$ cat config.mk
export PLATFORM = ihp-sg13g2
export DESIGN_NAME = reversi_control_flat
export DESIGN_NICKNAME = d
export VERILOG_FILES = /design/src/rtl/reversi_control_if.sv /design/src/rtl/reversi_control.sv /design/src/flat_wrapper.sv
export SDC_FILE = /design/constraint.sdc
export NUM_CORES = 1
export LEC_CHECK = 0
export BUFFER_PORTS_ARGS = -buffer_cell sg13g2_buf_4
export CORE_MARGIN = 20
export CORE_UTILIZATION = 30
export CTS_CLUSTER_SIZE = 7
export DETAILED_ROUTE_END_ITERATION = 10
export GPL_ROUTABILITY_DRIVEN = 0
export GPL_TIMING_DRIVEN = 0
export SLEW_MARGIN = 20
export SYNTH_ARGS = -nofsm -noshare
export SYNTH_HDL_FRONTEND = slang
export SYNTH_SLANG_ARGS = --single-unit
$ cat constraint.sdc
create_clock -name clk -period 1.2 [get_ports clk]
set_input_delay 0 -clock clk [delete_from_list [all_inputs] [get_ports clk]]
set_output_delay 0 -clock clk [all_outputs]
set_load 0.005 [all_outputs]
$ cat src/rtl/reversi_control_if.sv
// Keypad and datapath handshake bundle for the reversi game controller.
// The master modport is the controller side; the slave modport is the keypad/datapath side.
interface reversi_control_if #(
  parameter int STATE_W = 5
);
  logic key_enter;
  logic key_up;
  logic key_down;
  logic key_left;
  logic key_right;
  logic go;
  logic validMove;
  logic hasTurn;

  logic writeEn;
  logic drawBoardEn;
  logic drawInitialPiecesEn;
  logic moveHighlightEn;
  logic checkIfValidMoveEn;
  logic placeEn;
  logic flipEn;
  logic scoreManagerEn;
  logic determineHasTurnEn;
  logic determineOpponent;
  logic determineCurrent;
  logic TurnManagerEn;
  logic removeHighlightEn;
  logic enterEn;
  logic moveUpEn;
  logic moveDownEn;
  logic moveLeftEn;
  logic moveRightEn;
  logic [STATE_W-1:0] state_dbg;
  logic game_over;

  modport master (
    input  key_enter, key_up, key_down, key_left, key_right, go, validMove, hasTurn,
    output writeEn, drawBoardEn, drawInitialPiecesEn, moveHighlightEn, checkIfValidMoveEn,
           placeEn, flipEn, scoreManagerEn, determineHasTurnEn, determineOpponent,
           determineCurrent, TurnManagerEn, removeHighlightEn, enterEn, moveUpEn,
           moveDownEn, moveLeftEn, moveRightEn, state_dbg, game_over
  );

  modport slave (
    output key_enter, key_up, key_down, key_left, key_right, go, validMove, hasTurn,
    input  writeEn, drawBoardEn, drawInitialPiecesEn, moveHighlightEn, checkIfValidMoveEn,
           placeEn, flipEn, scoreManagerEn, determineHasTurnEn, determineOpponent,
           determineCurrent, TurnManagerEn, removeHighlightEn, enterEn, moveUpEn,
           moveDownEn, moveLeftEn, moveRightEn, state_dbg, game_over
  );
endinterface

$ cat src/rtl/reversi_control.sv
// Reversi control FSM: sequences datapath operations via enable/go and turns key levels into events.
// Optional busy-state watchdog enabled by defining CTRL_WATCHDOG_EN.
module reversi_control #(
  parameter int WDOG_CYCLES = 20000,
  parameter int STATE_W     = 5
) (
  input  logic              clk,
  input  logic              resetn,
  reversi_control_if.master bus
);

  typedef enum logic [3:0] {
    S_RESET = 4'd0,  S_BOARD = 4'd1,  S_INIT    = 4'd2,  S_HL      = 4'd3,
    S_IDLE  = 4'd4,  S_MOVE  = 4'd5,  S_CHECK   = 4'd6,  S_PLACE   = 4'd7,
    S_FLIP  = 4'd8,  S_SCORE = 4'd9,  S_DET_OPP = 4'd10, S_DET_CUR = 4'd11,
    S_TURN  = 4'd12, S_UNHL  = 4'd13, S_OVER    = 4'd14, S_ERR     = 4'd15
  } state_t;

  state_t      state_q, state_d;
  logic [4:0]  keyLvl, keyPrev_q, keyEdge;
  logic [3:0]  dirPick;
  logic        enterHit;
  logic [13:0] ops_q;
  logic        enterEn_q;
  logic [3:0]  moveEn_q;

  // Ops bit order: {writeEn, drawBoard, drawInit, moveHL, check, place, flip, score,
  //                 detHasTurn, detOpp, detCur, turn, removeHL, gameOver}
  function automatic logic [13:0] decodeOps(input state_t s);
    case (s)
      S_BOARD:   decodeOps = 14'b11000000000000;
      S_INIT:    decodeOps = 14'b10100000000000;
      S_HL:      decodeOps = 14'b10010000000000;
      S_CHECK:   decodeOps = 14'b00001000000000;
      S_PLACE:   decodeOps = 14'b10000100000000;
      S_FLIP:    decodeOps = 14'b10000010000000;
      S_SCORE:   decodeOps = 14'b00000001000000;
      S_DET_OPP: decodeOps = 14'b00000000110000;
      S_DET_CUR: decodeOps = 14'b00000000101000;
      S_TURN:    decodeOps = 14'b00000000000100;
      S_UNHL:    decodeOps = 14'b10000000000010;
      S_OVER:    decodeOps = 14'b00000000000001;
      S_ERR:     decodeOps = 14'b00000000000001;
      default:   decodeOps = 14'b00000000000000;
    endcase
  endfunction

  assign keyLvl  = {bus.key_enter, bus.key_up, bus.key_down, bus.key_left, bus.key_right};
  assign keyEdge = keyLvl & ~keyPrev_q;
  assign dirPick = keyEdge[3] ? 4'b1000 :
                   keyEdge[2] ? 4'b0100 :
                   keyEdge[1] ? 4'b0010 : 4'b0001;

`ifdef CTRL_WATCHDOG_EN
  logic [15:0] wdog_q;
  logic        busy;

  assign busy = (state_q == S_BOARD) || (state_q == S_INIT) || (state_q == S_HL) ||
                (state_q == S_CHECK) || (state_q == S_PLACE) || (state_q == S_FLIP) ||
                (state_q == S_SCORE) || (state_q == S_DET_OPP) || (state_q == S_DET_CUR) ||
                (state_q == S_TURN) || (state_q == S_UNHL);
`endif

  always_comb begin
    state_d  = state_q;
    enterHit = 1'b0;
    case (state_q)
      S_RESET:   state_d = S_BOARD;
      S_BOARD:   if (bus.go) state_d = S_INIT;
      S_INIT:    if (bus.go) state_d = S_HL;
      S_HL:      if (bus.go) state_d = S_IDLE;
      S_IDLE: begin
        if (keyEdge[4]) begin
          state_d  = S_CHECK;
          enterHit = 1'b1;
        end else if (|keyEdge[3:0]) begin
          state_d = S_MOVE;
        end
      end
      S_MOVE:    state_d = S_HL;
      S_CHECK:   if (bus.go) state_d = bus.validMove ? S_PLACE : S_IDLE;
      S_PLACE:   if (bus.go) state_d = S_FLIP;
      S_FLIP:    if (bus.go) state_d = S_SCORE;
      S_SCORE:   if (bus.go) state_d = S_DET_OPP;
      S_DET_OPP: if (bus.go) state_d = bus.hasTurn ? S_TURN : S_DET_CUR;
      S_DET_CUR: if (bus.go) state_d = bus.hasTurn ? S_HL : S_UNHL;
      S_TURN:    if (bus.go) state_d = S_HL;
      S_UNHL:    if (bus.go) state_d = S_OVER;
      S_OVER: begin
        if (keyEdge[4]) begin
          state_d  = S_BOARD;
          enterHit = 1'b1;
        end
      end
      S_ERR:     state_d = S_ERR;
      default:   state_d = S_RESET;
    endcase
`ifdef CTRL_WATCHDOG_EN
    if (busy && !bus.go && (wdog_q == 16'(WDOG_CYCLES - 1)))
      state_d = S_ERR;
`endif
  end

  // Outputs are registered from the next state so they line up with state_q;
  // key event pulses appear on the first cycle of the state that consumed them.
  always_ff @(posedge clk) begin
    if (resetn) begin
      state_q   <= S_RESET;
      keyPrev_q <= 5'b0;
      ops_q     <= 14'b0;
      enterEn_q <= 1'b0;
      moveEn_q  <= 4'b0;
    end else begin
      state_q   <= state_d;
      keyPrev_q <= keyLvl;
      ops_q     <= decodeOps(state_d);
      enterEn_q <= enterHit;
      moveEn_q  <= (state_q == S_IDLE && state_d == S_MOVE) ? dirPick : 4'b0;
    end
  end

`ifdef CTRL_WATCHDOG_EN
  always_ff @(posedge clk) begin
    if (resetn || !busy || (state_d != state_q))
      wdog_q <= 16'd0;
    else
      wdog_q <= wdog_q + 16'd1;
  end
`endif

  assign bus.writeEn             = ops_q[13];
  assign bus.drawBoardEn         = ops_q[12];
  assign bus.drawInitialPiecesEn = ops_q[11];
  assign bus.moveHighlightEn     = ops_q[10];
  assign bus.checkIfValidMoveEn  = ops_q[9];
  assign bus.placeEn             = ops_q[8];
  assign bus.flipEn              = ops_q[7];
  assign bus.scoreManagerEn      = ops_q[6];
  assign bus.determineHasTurnEn  = ops_q[5];
  assign bus.determineOpponent   = ops_q[4];
  assign bus.determineCurrent    = ops_q[3];
  assign bus.TurnManagerEn       = ops_q[2];
  assign bus.removeHighlightEn   = ops_q[1];
  assign bus.game_over           = ops_q[0];
  assign bus.enterEn             = enterEn_q;
  assign bus.moveUpEn            = moveEn_q[3];
  assign bus.moveDownEn          = moveEn_q[2];
  assign bus.moveLeftEn          = moveEn_q[1];
  assign bus.moveRightEn         = moveEn_q[0];
  assign bus.state_dbg           = STATE_W'(state_q);

endmodule

$ cat src/flat_wrapper.sv
// flat-port wrapper written by rule: the top's interface ports become plain ports
module reversi_control_flat 
#(
  parameter int WDOG_CYCLES = 20000,
  parameter int STATE_W     = 5
)
  (clk, resetn, bus_key_enter, bus_key_up, bus_key_down, bus_key_left, bus_key_right, bus_go, bus_validMove, bus_hasTurn, bus_writeEn, bus_drawBoardEn, bus_drawInitialPiecesEn, bus_moveHighlightEn, bus_checkIfValidMoveEn, bus_placeEn, bus_flipEn, bus_scoreManagerEn, bus_determineHasTurnEn, bus_determineOpponent, bus_determineCurrent, bus_TurnManagerEn, bus_removeHighlightEn, bus_enterEn, bus_moveUpEn, bus_moveDownEn, bus_moveLeftEn, bus_moveRightEn, bus_state_dbg, bus_game_over);
  reversi_control_if #(.STATE_W(STATE_W)) bus_i ();
  input  logic clk;
  input  logic resetn;
  input wire logic [$bits(bus_i.key_enter)-1:0] bus_key_enter;
  input wire logic [$bits(bus_i.key_up)-1:0] bus_key_up;
  input wire logic [$bits(bus_i.key_down)-1:0] bus_key_down;
  input wire logic [$bits(bus_i.key_left)-1:0] bus_key_left;
  input wire logic [$bits(bus_i.key_right)-1:0] bus_key_right;
  input wire logic [$bits(bus_i.go)-1:0] bus_go;
  input wire logic [$bits(bus_i.validMove)-1:0] bus_validMove;
  input wire logic [$bits(bus_i.hasTurn)-1:0] bus_hasTurn;
  output wire logic [$bits(bus_i.writeEn)-1:0] bus_writeEn;
  output wire logic [$bits(bus_i.drawBoardEn)-1:0] bus_drawBoardEn;
  output wire logic [$bits(bus_i.drawInitialPiecesEn)-1:0] bus_drawInitialPiecesEn;
  output wire logic [$bits(bus_i.moveHighlightEn)-1:0] bus_moveHighlightEn;
  output wire logic [$bits(bus_i.checkIfValidMoveEn)-1:0] bus_checkIfValidMoveEn;
  output wire logic [$bits(bus_i.placeEn)-1:0] bus_placeEn;
  output wire logic [$bits(bus_i.flipEn)-1:0] bus_flipEn;
  output wire logic [$bits(bus_i.scoreManagerEn)-1:0] bus_scoreManagerEn;
  output wire logic [$bits(bus_i.determineHasTurnEn)-1:0] bus_determineHasTurnEn;
  output wire logic [$bits(bus_i.determineOpponent)-1:0] bus_determineOpponent;
  output wire logic [$bits(bus_i.determineCurrent)-1:0] bus_determineCurrent;
  output wire logic [$bits(bus_i.TurnManagerEn)-1:0] bus_TurnManagerEn;
  output wire logic [$bits(bus_i.removeHighlightEn)-1:0] bus_removeHighlightEn;
  output wire logic [$bits(bus_i.enterEn)-1:0] bus_enterEn;
  output wire logic [$bits(bus_i.moveUpEn)-1:0] bus_moveUpEn;
  output wire logic [$bits(bus_i.moveDownEn)-1:0] bus_moveDownEn;
  output wire logic [$bits(bus_i.moveLeftEn)-1:0] bus_moveLeftEn;
  output wire logic [$bits(bus_i.moveRightEn)-1:0] bus_moveRightEn;
  output wire logic [$bits(bus_i.state_dbg)-1:0] bus_state_dbg;
  output wire logic [$bits(bus_i.game_over)-1:0] bus_game_over;
  assign bus_i.key_enter = bus_key_enter;
  assign bus_i.key_up = bus_key_up;
  assign bus_i.key_down = bus_key_down;
  assign bus_i.key_left = bus_key_left;
  assign bus_i.key_right = bus_key_right;
  assign bus_i.go = bus_go;
  assign bus_i.validMove = bus_validMove;
  assign bus_i.hasTurn = bus_hasTurn;
  assign bus_writeEn = bus_i.writeEn;
  assign bus_drawBoardEn = bus_i.drawBoardEn;
  assign bus_drawInitialPiecesEn = bus_i.drawInitialPiecesEn;
  assign bus_moveHighlightEn = bus_i.moveHighlightEn;
  assign bus_checkIfValidMoveEn = bus_i.checkIfValidMoveEn;
  assign bus_placeEn = bus_i.placeEn;
  assign bus_flipEn = bus_i.flipEn;
  assign bus_scoreManagerEn = bus_i.scoreManagerEn;
  assign bus_determineHasTurnEn = bus_i.determineHasTurnEn;
  assign bus_determineOpponent = bus_i.determineOpponent;
  assign bus_determineCurrent = bus_i.determineCurrent;
  assign bus_TurnManagerEn = bus_i.TurnManagerEn;
  assign bus_removeHighlightEn = bus_i.removeHighlightEn;
  assign bus_enterEn = bus_i.enterEn;
  assign bus_moveUpEn = bus_i.moveUpEn;
  assign bus_moveDownEn = bus_i.moveDownEn;
  assign bus_moveLeftEn = bus_i.moveLeftEn;
  assign bus_moveRightEn = bus_i.moveRightEn;
  assign bus_state_dbg = bus_i.state_dbg;
  assign bus_game_over = bus_i.game_over;
  reversi_control #(.WDOG_CYCLES(WDOG_CYCLES), .STATE_W(STATE_W)) u_core (.clk(clk), .resetn(resetn), .bus(bus_i));
endmodule
==> results_dict.tcl, run 1 <==
set metrics [dict create \
    status "complete, but fails checks" \
    violations "setup timing" \
    syn_area_um2 2580 \
    worst_path_max_delay_cell "dfrbpq_2" \
    layout_commonest_cell "buf_4" \
    crit_arrival_ns 1.36 \
    worstSetupPathType "flop to flop" \
    combinationalPowerShare 0.176 \
    grt_start_max_net_pins 9 \
    dpl.cell_count 216 \
    path_max_fanout 5 \
    synthCells 151 \
    tightestPinTransition_ns 0.169 \
    cts-htree-levels 2 \
    p_sw_frac 0.174 \
    syn_avg_cell_area_um2 17.1 \
    muxShareOfSynthArea 0.0211 \
    ys_types 31 \
    p_leak_nw 280 \
    p_sw_mw 0.356 \
    setup_viol 16 \
    worstRegToRegCells 9 \
    r2r_end "u_core.ops_q[4]" \
    synth_comb_area_leader "simple AND/OR/NAND/NOR gates" \
    cts-buffers-inserted 5 \
    antenna_cells 0 \
    fin_cells 258 \
    grtUsageTotal 0.0407 \
    wl_metal4_um 243 \
    startpoint_type "flop" \
    clockBufferDepth 2 \
    skew_ns 0.00306 \
    crit_family "simple AND/OR/NAND/NOR gates" \
    hold_viol_final 0 \
    total_power_mw 2.05 \
    clkPwrFrac 0.182 \
    clock_sinks 28 \
    cp-end-kind "flop" \
    cellPowerDensity_nw_per_um2 517 \
    dieHeight_um 133 \
    core_um2 8010 \
    critPathBufInv 2 \
    setup_ws_ns -0.0910 \
    synth-simple-area-share 0.288 \
    synth-seq-area-share 0.531 \
    taps 0 \
    vias 1296 \
    cts_root_buf "buf_4" \
    r2r_start "u_core.state_q[3]" \
    wl_per_cell_um 20.3 \
    drtAntennaViolNets 0 \
    drv_cap 0 \
    p_int_mw 1.69 \
    hold_depth 3 \
    via_per_inst 5.02 \
    drc 0 \
    critPathMaxStageDelay_ns 0.23 \
    gr-total-overflow 0 \
    seq_power_share 0.642 \
    grt_pass1_vias 1282 \
    place_worst_setup_slack_ns -0.345 \
    ys_ff_latch 28 \
    drive_gt1_frac 0.322 \
    grt_antenna_before_repair 0 \
    synth_warnings 1 \
    period_minus_slack_ns 1.29 \
    rows 23 \
    path_cells "buf_16, buf_16, nor2b_1, a221oi_1, mux2_1, nor2_2, nand2b_1, or2_2, nor2_1" \
    fin_area_um2 3960 \
    crit_path_frequent_cell "buf_16" \
    post_dp_cell_area_um2 3290 \
    relSlewSlack 0.933 \
    clock_latency_ns 0.19 \
    regToRegSetupSlack_ns -0.09 \
    io_pins 34 \
    detail_route.wirelength_um 5240 \
    die_area_um2 17600 \
    portBuffers 32 \
    ir_drop_mv 5.72 \
    syn_to_final_growth_pct 53.5 \
    final.period_utilization 1.08 \
    dpl.hpwl_um 3700 \
    final_util 0.495 \
    drt_iter0_drc 46 \
    rsz0062_at_grt "yes" \
    holdPathEnd "u_core.moveEn_q[2]" \
    synth_flop_cell "dfrbpq_1" \
    critPathRequiredTime_ns 1.27 \
    wl_metal2_um 2650 \
    wl_metal3_um 2350 \
    synth_compound_area_frac 0.0850 \
    nets 267 \
    layout_common_cells "38 x buf_4, 28 x tiehi, 25 x buf_1" \
    hold_class "input port to flop" \
    die_x_um 133 \
    first_pass_iters 4 \
    hold_start "bus_key_down" \
    clk_pin_slew_ns 0.05 \
    drv_fanout 0 \
    fmax_mhz 775 \
    grt_pass1_wl_um 7960 \
    maxSlewViolCount 0 \
    tritoncts "done" \
    synth_xor_area_frac 0.00562 \
    start_util 0.322 \
]
[routing by layer]
| metal | track usage | up-vias | share of wire |
|---|---|---|---|
| Metal3 | 0.0637 | 36 | 0.45 |
| Metal2 | 0.104 | 554 | 0.51 |
| Metal5 | 0 | - | 0.00038 |
| Metal4 | 0 | 2 | 0.046 |
| Metal1 | - | 704 | - |
[worst max path at each step]
stage | startpoint | end | slack, ns | cells past startpoint
6_report | u_core.state_q[3] | u_core.ops_q[4] | -0.09 | 9
3_5_place_dp | u_core.state_q[0] | u_core.ops_q[13] | -0.35 | 9
3_3_place_gp | u_core.state_q[0] | u_core.ops_q[13] | -0.22 | 8
5_1_grt | u_core.state_q[2] | u_core.ops_q[0] | -0.16 | 9
2_1_floorplan | u_core.state_q[0] | u_core.ops_q[13] | 0.006 | 8
4_1_cts | u_core.state_q[3] | u_core.ops_q[13] | -0.11 | 9
[registers in the layout, indices dropped and copies added, names as in the netlist]
register,flops
u_core.ops_q,14
u_core.bus.enterEn,1
u_core.moveEn_q,4
u_core.state_q,4
u_core.keyPrev_q,5
[logic make-up after synthesis]
logic type	count (synthesis)
AND/OR/NAND/NOR	81
flip-flops	28
AO/OA/AOI/OAI	22
buffers and inverters	14
multiplexers	3
other	2
XOR/XNOR	1
[synth_stat cells (2+ instances only)]
library cell	n	area, µm²
o21ai_1	10	90.7
nand2_1	8	58.1
a21o_1	3	38.1
nor3_1	3	27.2
nor2_1	16	116
or4_1	2	29.0
a21oi_1	6	54.4
nand2b_1	15	136
nor4_1	4	43.5
or2_1	3	27.2
or3_1	2	25.4
mux2_1	3	54.4
nor2b_1	16	145
nand3b_1	3	38.1
buf_4	2	29.0
nor2b_2	2	25.4
buf_2	2	18.1
inv_1	6	32.7
a22oi_1	2	21.7
and2_1	3	27.2
nand4_1	2	21.8
dfrbpq_1	28	1370
buf_1	2	14.5
[final cells by class]
cell class / instances / area [µm²]
Inverter: 6 / 32.7
Fill cell: 486 / 4050
Timing Repair Buffer: 73 / 980
Tie cell: 29 / 210
Multi-Input combinational cell: 107 / 1130
Sequential cell: 28 / 1380
Clock buffer: 8 / 94.3
Buffer: 7 / 140
[power groups by stage]
stage	Sequential (mW)	Clock, mW	Combinational, mW
2_1_floorplan	1.33	0	0.163
3_3_place_gp	1.34	0	0.248
3_5_place_dp	1.34	0	0.256
4_1_cts	1.31	0.385	0.317
5_1_grt	1.32	0.424	0.394
6_report	1.32	0.373	0.361
[what timing repair did]
item / in CTS / in global routing
hold buffers: 6 / 0
endpoints found under the hold margin: 7 / 0
resized for setup: 25 / 23
gates cloned: 0 / 0
setup endpoints to repair: 18 / 17
pin swaps: 7 / 13
setup buffers: 17 / 13
[metrics by stage]
stage | hold slack [ns] | TNS (ns)
floorplan | 0.0604 | 0
global placement | 0.159 | -1.16
detailed placement | 0.161 | -3.33
CTS | 0.0147 | -0.931
global route | 0.0194 | -2.12
finish | 0.0171 | -0.927
[worst register-to-register path: stages (launching register included)]
cell	delay, ns
dfrbpq_2	0.23
buf_16	0.09
buf_16	0.06
nor2b_1	0.11
a221oi_1	0.10
mux2_1	0.17
nor2_2	0.07
nand2b_1	0.07
or2_2	0.18
nor2_1	0.08
No activity file was read; power rests on OpenSTA's default activity.
==> run 2, diff against run 1 <==
- GPL_ROUTABILITY_DRIVEN: 0 -> unset
- MAX_ROUTING_LAYER: unset -> Metal4
==> results_dict.tcl, run 2 (synthesis gave the netlist of run 1 again) <==
set metrics [dict create \
    status "complete, but fails checks" \
    violations "setup timing" \
    gp_congestion 0.597 \
    drv_cap 0 \
    hold_start "bus_key_down" \
    die_area_um2 17600 \
    drv_fanout 0 \
    clk_pin_slew_ns 0.05 \
    dpl.hpwl_um 3700 \
    wl_per_cell_um 20.3 \
    nFillCells 490 \
    grt_antenna_before_repair 0 \
    fmax_mhz 776 \
    drc 0 \
    gr-total-overflow 0 \
    cellPowerDensity_nw_per_um2 515 \
    crit_start "u_core.state_q[3]" \
    maxSlewViolCount 0 \
    r2r_start "u_core.state_q[3]" \
    grt_start_max_net_pins 9 \
    setup_ws_ns -0.0885 \
    worstSetupPathType "flop to flop" \
    cts-htree-levels 2 \
    rsz0062_at_grt "yes" \
    portBuffers 32 \
    layout_common_cells "38 x buf_4, 28 x tiehi, 26 x buf_1" \
    clock_latency_ns 0.19 \
    largest-register "u_core.ops_q" \
    fin_area_um2 3980 \
    die_x_um 133 \
    setup_tns_ns -0.915 \
    ir_drop_mv 5.81 \
    path_max_fanout 5 \
    relSlewSlack 0.931 \
    tritoncts "done" \
    crit_arrival_ns 1.35 \
    layout_commonest_cell "buf_4" \
    taps 0 \
    clock_sinks 28 \
    grt_pass1_wl_um 7960 \
    cts-buffers-inserted 5 \
    drive_gt1_frac 0.332 \
    hold-worst-slack_ns 0.0186 \
    grtUsageTotal 0.0564 \
    reg_top3 "u_core.ops_q: 14 flops, u_core.keyPrev_q: 5 flops" \
    final_util 0.497 \
    drt_iter0_drc 50 \
    dieHeight_um 133 \
    hold_class "input port to flop" \
    detail_route.wirelength_um 5270 \
    core_um2 8010 \
    period_minus_slack_ns 1.29 \
    start_util 0.322 \
    final.period_utilization 1.07 \
    total_power_mw 2.05 \
    io_pins 34 \
    antenna_cells 0 \
    nets 268 \
    skew_ns 0.00484 \
    largest_reg_flops 14 \
    grt_pass1_vias 1292 \
    vias 1289 \
    startpoint_type "flop" \
    rows 23 \
    setup_viol 15 \
    tightestPinTransition_ns 0.173 \
    cts_root_buf "buf_4" \
    via_per_inst 4.98 \
    critPathRequiredTime_ns 1.27 \
    post_dp_cell_area_um2 3290 \
    cp-end-kind "flop" \
    p_leak_nw 278 \
    clockBufferDepth 2 \
    syn_to_final_growth_pct 54.3 \
    hold_viol_final 0 \
    first_pass_iters 4 \
    drtAntennaViolNets 0 \
]
==> run 2: changes by cell type in the layout (fill, tap and decap cells not counted), sizes merged <==
cell,before,now
buf,82,83
==> run 2: area by class of cell <==
class,instances,area [µm²],share of cell area
plain buffers,7,140,0.0351
clock buffers,8,94.3,0.0237
inverters,6,32.7,0.00820
multi-input cells,107,1140,0.286
flip-flops and latches,28,1380,0.346
tie cells,29,210,0.0528
repair buffers,74,987,0.248
==> run 2: layer usage <==
layer	up-vias	share of wire	GRT usage	wire [µm]
Metal1	707	-	-	-
Metal3	23	0.45	0.0655	2350
Metal5	-	0	-	0
Metal2	559	0.52	0.101	2740
Metal4	0	0.033	0	174
==> run 2: worst max-delay path, cell delays in order (launching register included) <==
cell and delay [ns]:
dfrbpq_2 0.23, buf_16 0.09, buf_16 0.06, nor2b_2 0.10, a221oi_1 0.09, mux2_1 0.17, nor2_2 0.06, nand2b_1 0.07
or2_2 0.19, nor2_1 0.08
==> run 2: worst paths after layout <==
check / to / slack [ns] / cells after the start
worst max-delay path: u_core.ops_q[4] / -0.09 / 9
worst min-delay path: u_core.moveEn_q[2] / 0.02 / 3
worst max register to register: u_core.ops_q[4] / -0.09 / 9
worst min register to register: u_core.moveEn_q[1] / 0.36 / 2
==> run 2: per-stage QoR <==
stage                     worst slack [ns]  cells
after floorplan                    0.00623    178
after global placement              -0.220    210
after detailed placement            -0.345    216
after CTS                           -0.110    246
after global routing                -0.161    259
final                              -0.0885    259
==> run 2: power by group <==
group	total (mW)	switching [mW]	internal (mW)
Clock	0.372	0.190	0.182
Combinational	0.363	0.157	0.206
Sequential	1.32	0.0121	1.30
==> run 2: timing repair <==
action,4_1_cts,5_1_grt
pin swaps,7,15
endpoints found under the hold margin,7,0
setup endpoints to repair,18,17
hold buffers,6,0
resized for setup,25,26
setup buffers,17,15
==> run 3, diff against run 2 <==
- CORE_ASPECT_RATIO: unset -> 1.25
- CTS_BUF_LIST: unset -> sg13g2_buf_4 sg13g2_buf_8
==> results_dict.tcl, run 3 (synthesis gave the netlist of run 1 again) <==
set metrics [dict create \
    status "complete, but fails checks" \
    violations "setup timing" \
    nFillCells 496 \
    setup_viol 16 \
    start_util 0.318 \
    post_dp_cell_area_um2 3290 \
    portBuffers 32 \
    hold_viol_final 0 \
    core_um2 8110 \
    grt_start_max_net_pins 9 \
    taps 0 \
    final.period_utilization 1.11 \
    reg_top3 "u_core.ops_q: 14 flops, u_core.keyPrev_q: 5 flops" \
    cts-htree-levels 2 \
    clk_pin_slew_ns 0.05 \
    grt_antenna_before_repair 0 \
    wl_per_cell_um 21.4 \
    drive_gt1_frac 0.335 \
    cellPowerDensity_nw_per_um2 518 \
    cts-buffers-inserted 5 \
    skew_ns 0.00522 \
    io_pins 34 \
    setup_ws_ns -0.134 \
    syn_to_final_growth_pct 54.2 \
    cts_root_buf "buf_4" \
    largest_reg_flops 14 \
    drv_cap 0 \
    clock_sinks 28 \
    dieHeight_um 144 \
    via_per_inst 5.07 \
    wl_metal4_um 326 \
    crit_start "u_core.state_q[3]" \
    maxSlewViolCount 0 \
    tritoncts "done" \
    hold-worst-slack_ns 0.0129 \
    tightestPinTransition_ns 0.187 \
    ir_drop_mv 3.00 \
    dpl.hpwl_um 3750 \
    wl_metal3_um 2140 \
    setup_tns_ns -1.51 \
    detail_route.wirelength_um 5620 \
    die_x_um 123 \
    grtUsageTotal 0.0597 \
    relSlewSlack 0.925 \
    fmax_mhz 749 \
    grt_pass1_wl_um 8110 \
    drtAntennaViolNets 0 \
    clock_latency_ns 0.20 \
    grt_pass1_vias 1264 \
    gr-total-overflow 0 \
    antenna_cells 0 \
    rsz0062_at_grt "yes" \
    crit_arrival_ns 1.41 \
    die_area_um2 17700 \
    drv_fanout 0 \
    hold_class "input port to flop" \
    worstSetupPathType "flop to flop" \
    critPathRequiredTime_ns 1.27 \
    p_leak_nw 284 \
    drt_iter0_drc 84 \
    regToRegSetupSlack_ns -0.13 \
    path_max_fanout 4 \
    clockBufferDepth 2 \
    layout_common_cells "41 x buf_4, 28 x tiehi, 27 x buf_1" \
    cp-end-kind "flop" \
    startpoint_type "flop" \
    drc 0 \
    vias 1334 \
    rows 26 \
    gp_congestion 0.617 \
    nets 272 \
    r2r_start "u_core.state_q[3]" \
    largest-register "u_core.ops_q" \
    period_minus_slack_ns 1.33 \
    fin_area_um2 3980 \
    wl_metal2_um 3160 \
    hold_start "bus_key_down" \
    layout_commonest_cell "buf_4" \
    first_pass_iters 4 \
]
[run 3: cell types whose count changed in the layout (fill, tap and decap cells not counted), sizes merged]
cell	before	now
buf	83	84
inv	6	9
[run 3: final cells by class]
class                      instances  area [µm²]  share of cell area
buffer                             7         122              0.0305
clock buffer                       5        72.6              0.0182
clock inverter                     3        16.3             0.00410
inverter                           6        32.7             0.00820
multi-input combinational        107        1130               0.285
sequential                        28        1380               0.346
tie                               29         210              0.0529
timing repair buffer              78        1010               0.255
[run 3: worst paths after layout]
check / depth (start not counted) / endpoint
setup reg to reg: 9 / u_core.ops_q[13]
hold reg to reg: 2 / u_core.moveEn_q[1]
setup / recovery: 9 / u_core.ops_q[13]
hold / removal: 3 / u_core.moveEn_q[2]
[run 3: repair_timing]
item / 4_1_cts / 5_1_grt
gates resized for setup: 24 / 29
setup endpoints to repair: 18 / 17
endpoints found under the hold margin: 7 / 0
hold buffers: 6 / 0
pin swaps: 10 / 14
setup buffers: 29 / 9
[run 3: through the flow]
stage | power (mW) | setup WS [ns] | cells | util
2_1_floorplan | 1.49 | 0.00623 | 178 | -
3_3_place_gp | 1.58 | -0.198 | 210 | 0.400
3_5_place_dp | 1.59 | -0.341 | 216 | 0.405
4_1_cts | 2.01 | -0.100 | 258 | 0.468
5_1_grt | 2.13 | -0.200 | 263 | 0.491
6_report | 2.06 | -0.134 | 263 | 0.491
[run 3: layer usage]
| metal | part of all wire | track usage | up-vias |
|---|---|---|---|
| Metal3 | 0.38 | 0.0590 | 49 |
| Metal4 | 0.058 | 0 | 0 |
| Metal5 | 0 | - | - |
| Metal1 | - | - | 718 |
| Metal2 | 0.56 | 0.121 | 567 |
[run 3: report_power, final]
part	switching [mW]	internal [mW]
Combinational	0.168	0.223
Clock	0.194	0.162
Sequential	0.0119	1.30
Total	0.374	1.69
[run 3: worst max-delay path, cell delays in order, from the launching register on]
cell and delay [ns]:
dfrbpq_2 0.23, buf_16 0.09, buf_16 0.07, and2_1 0.06, o21ai_1 0.09, o21ai_1 0.07
or4_1 0.25, or4_1 0.19, a21o_1 0.12, o21ai_1 0.03
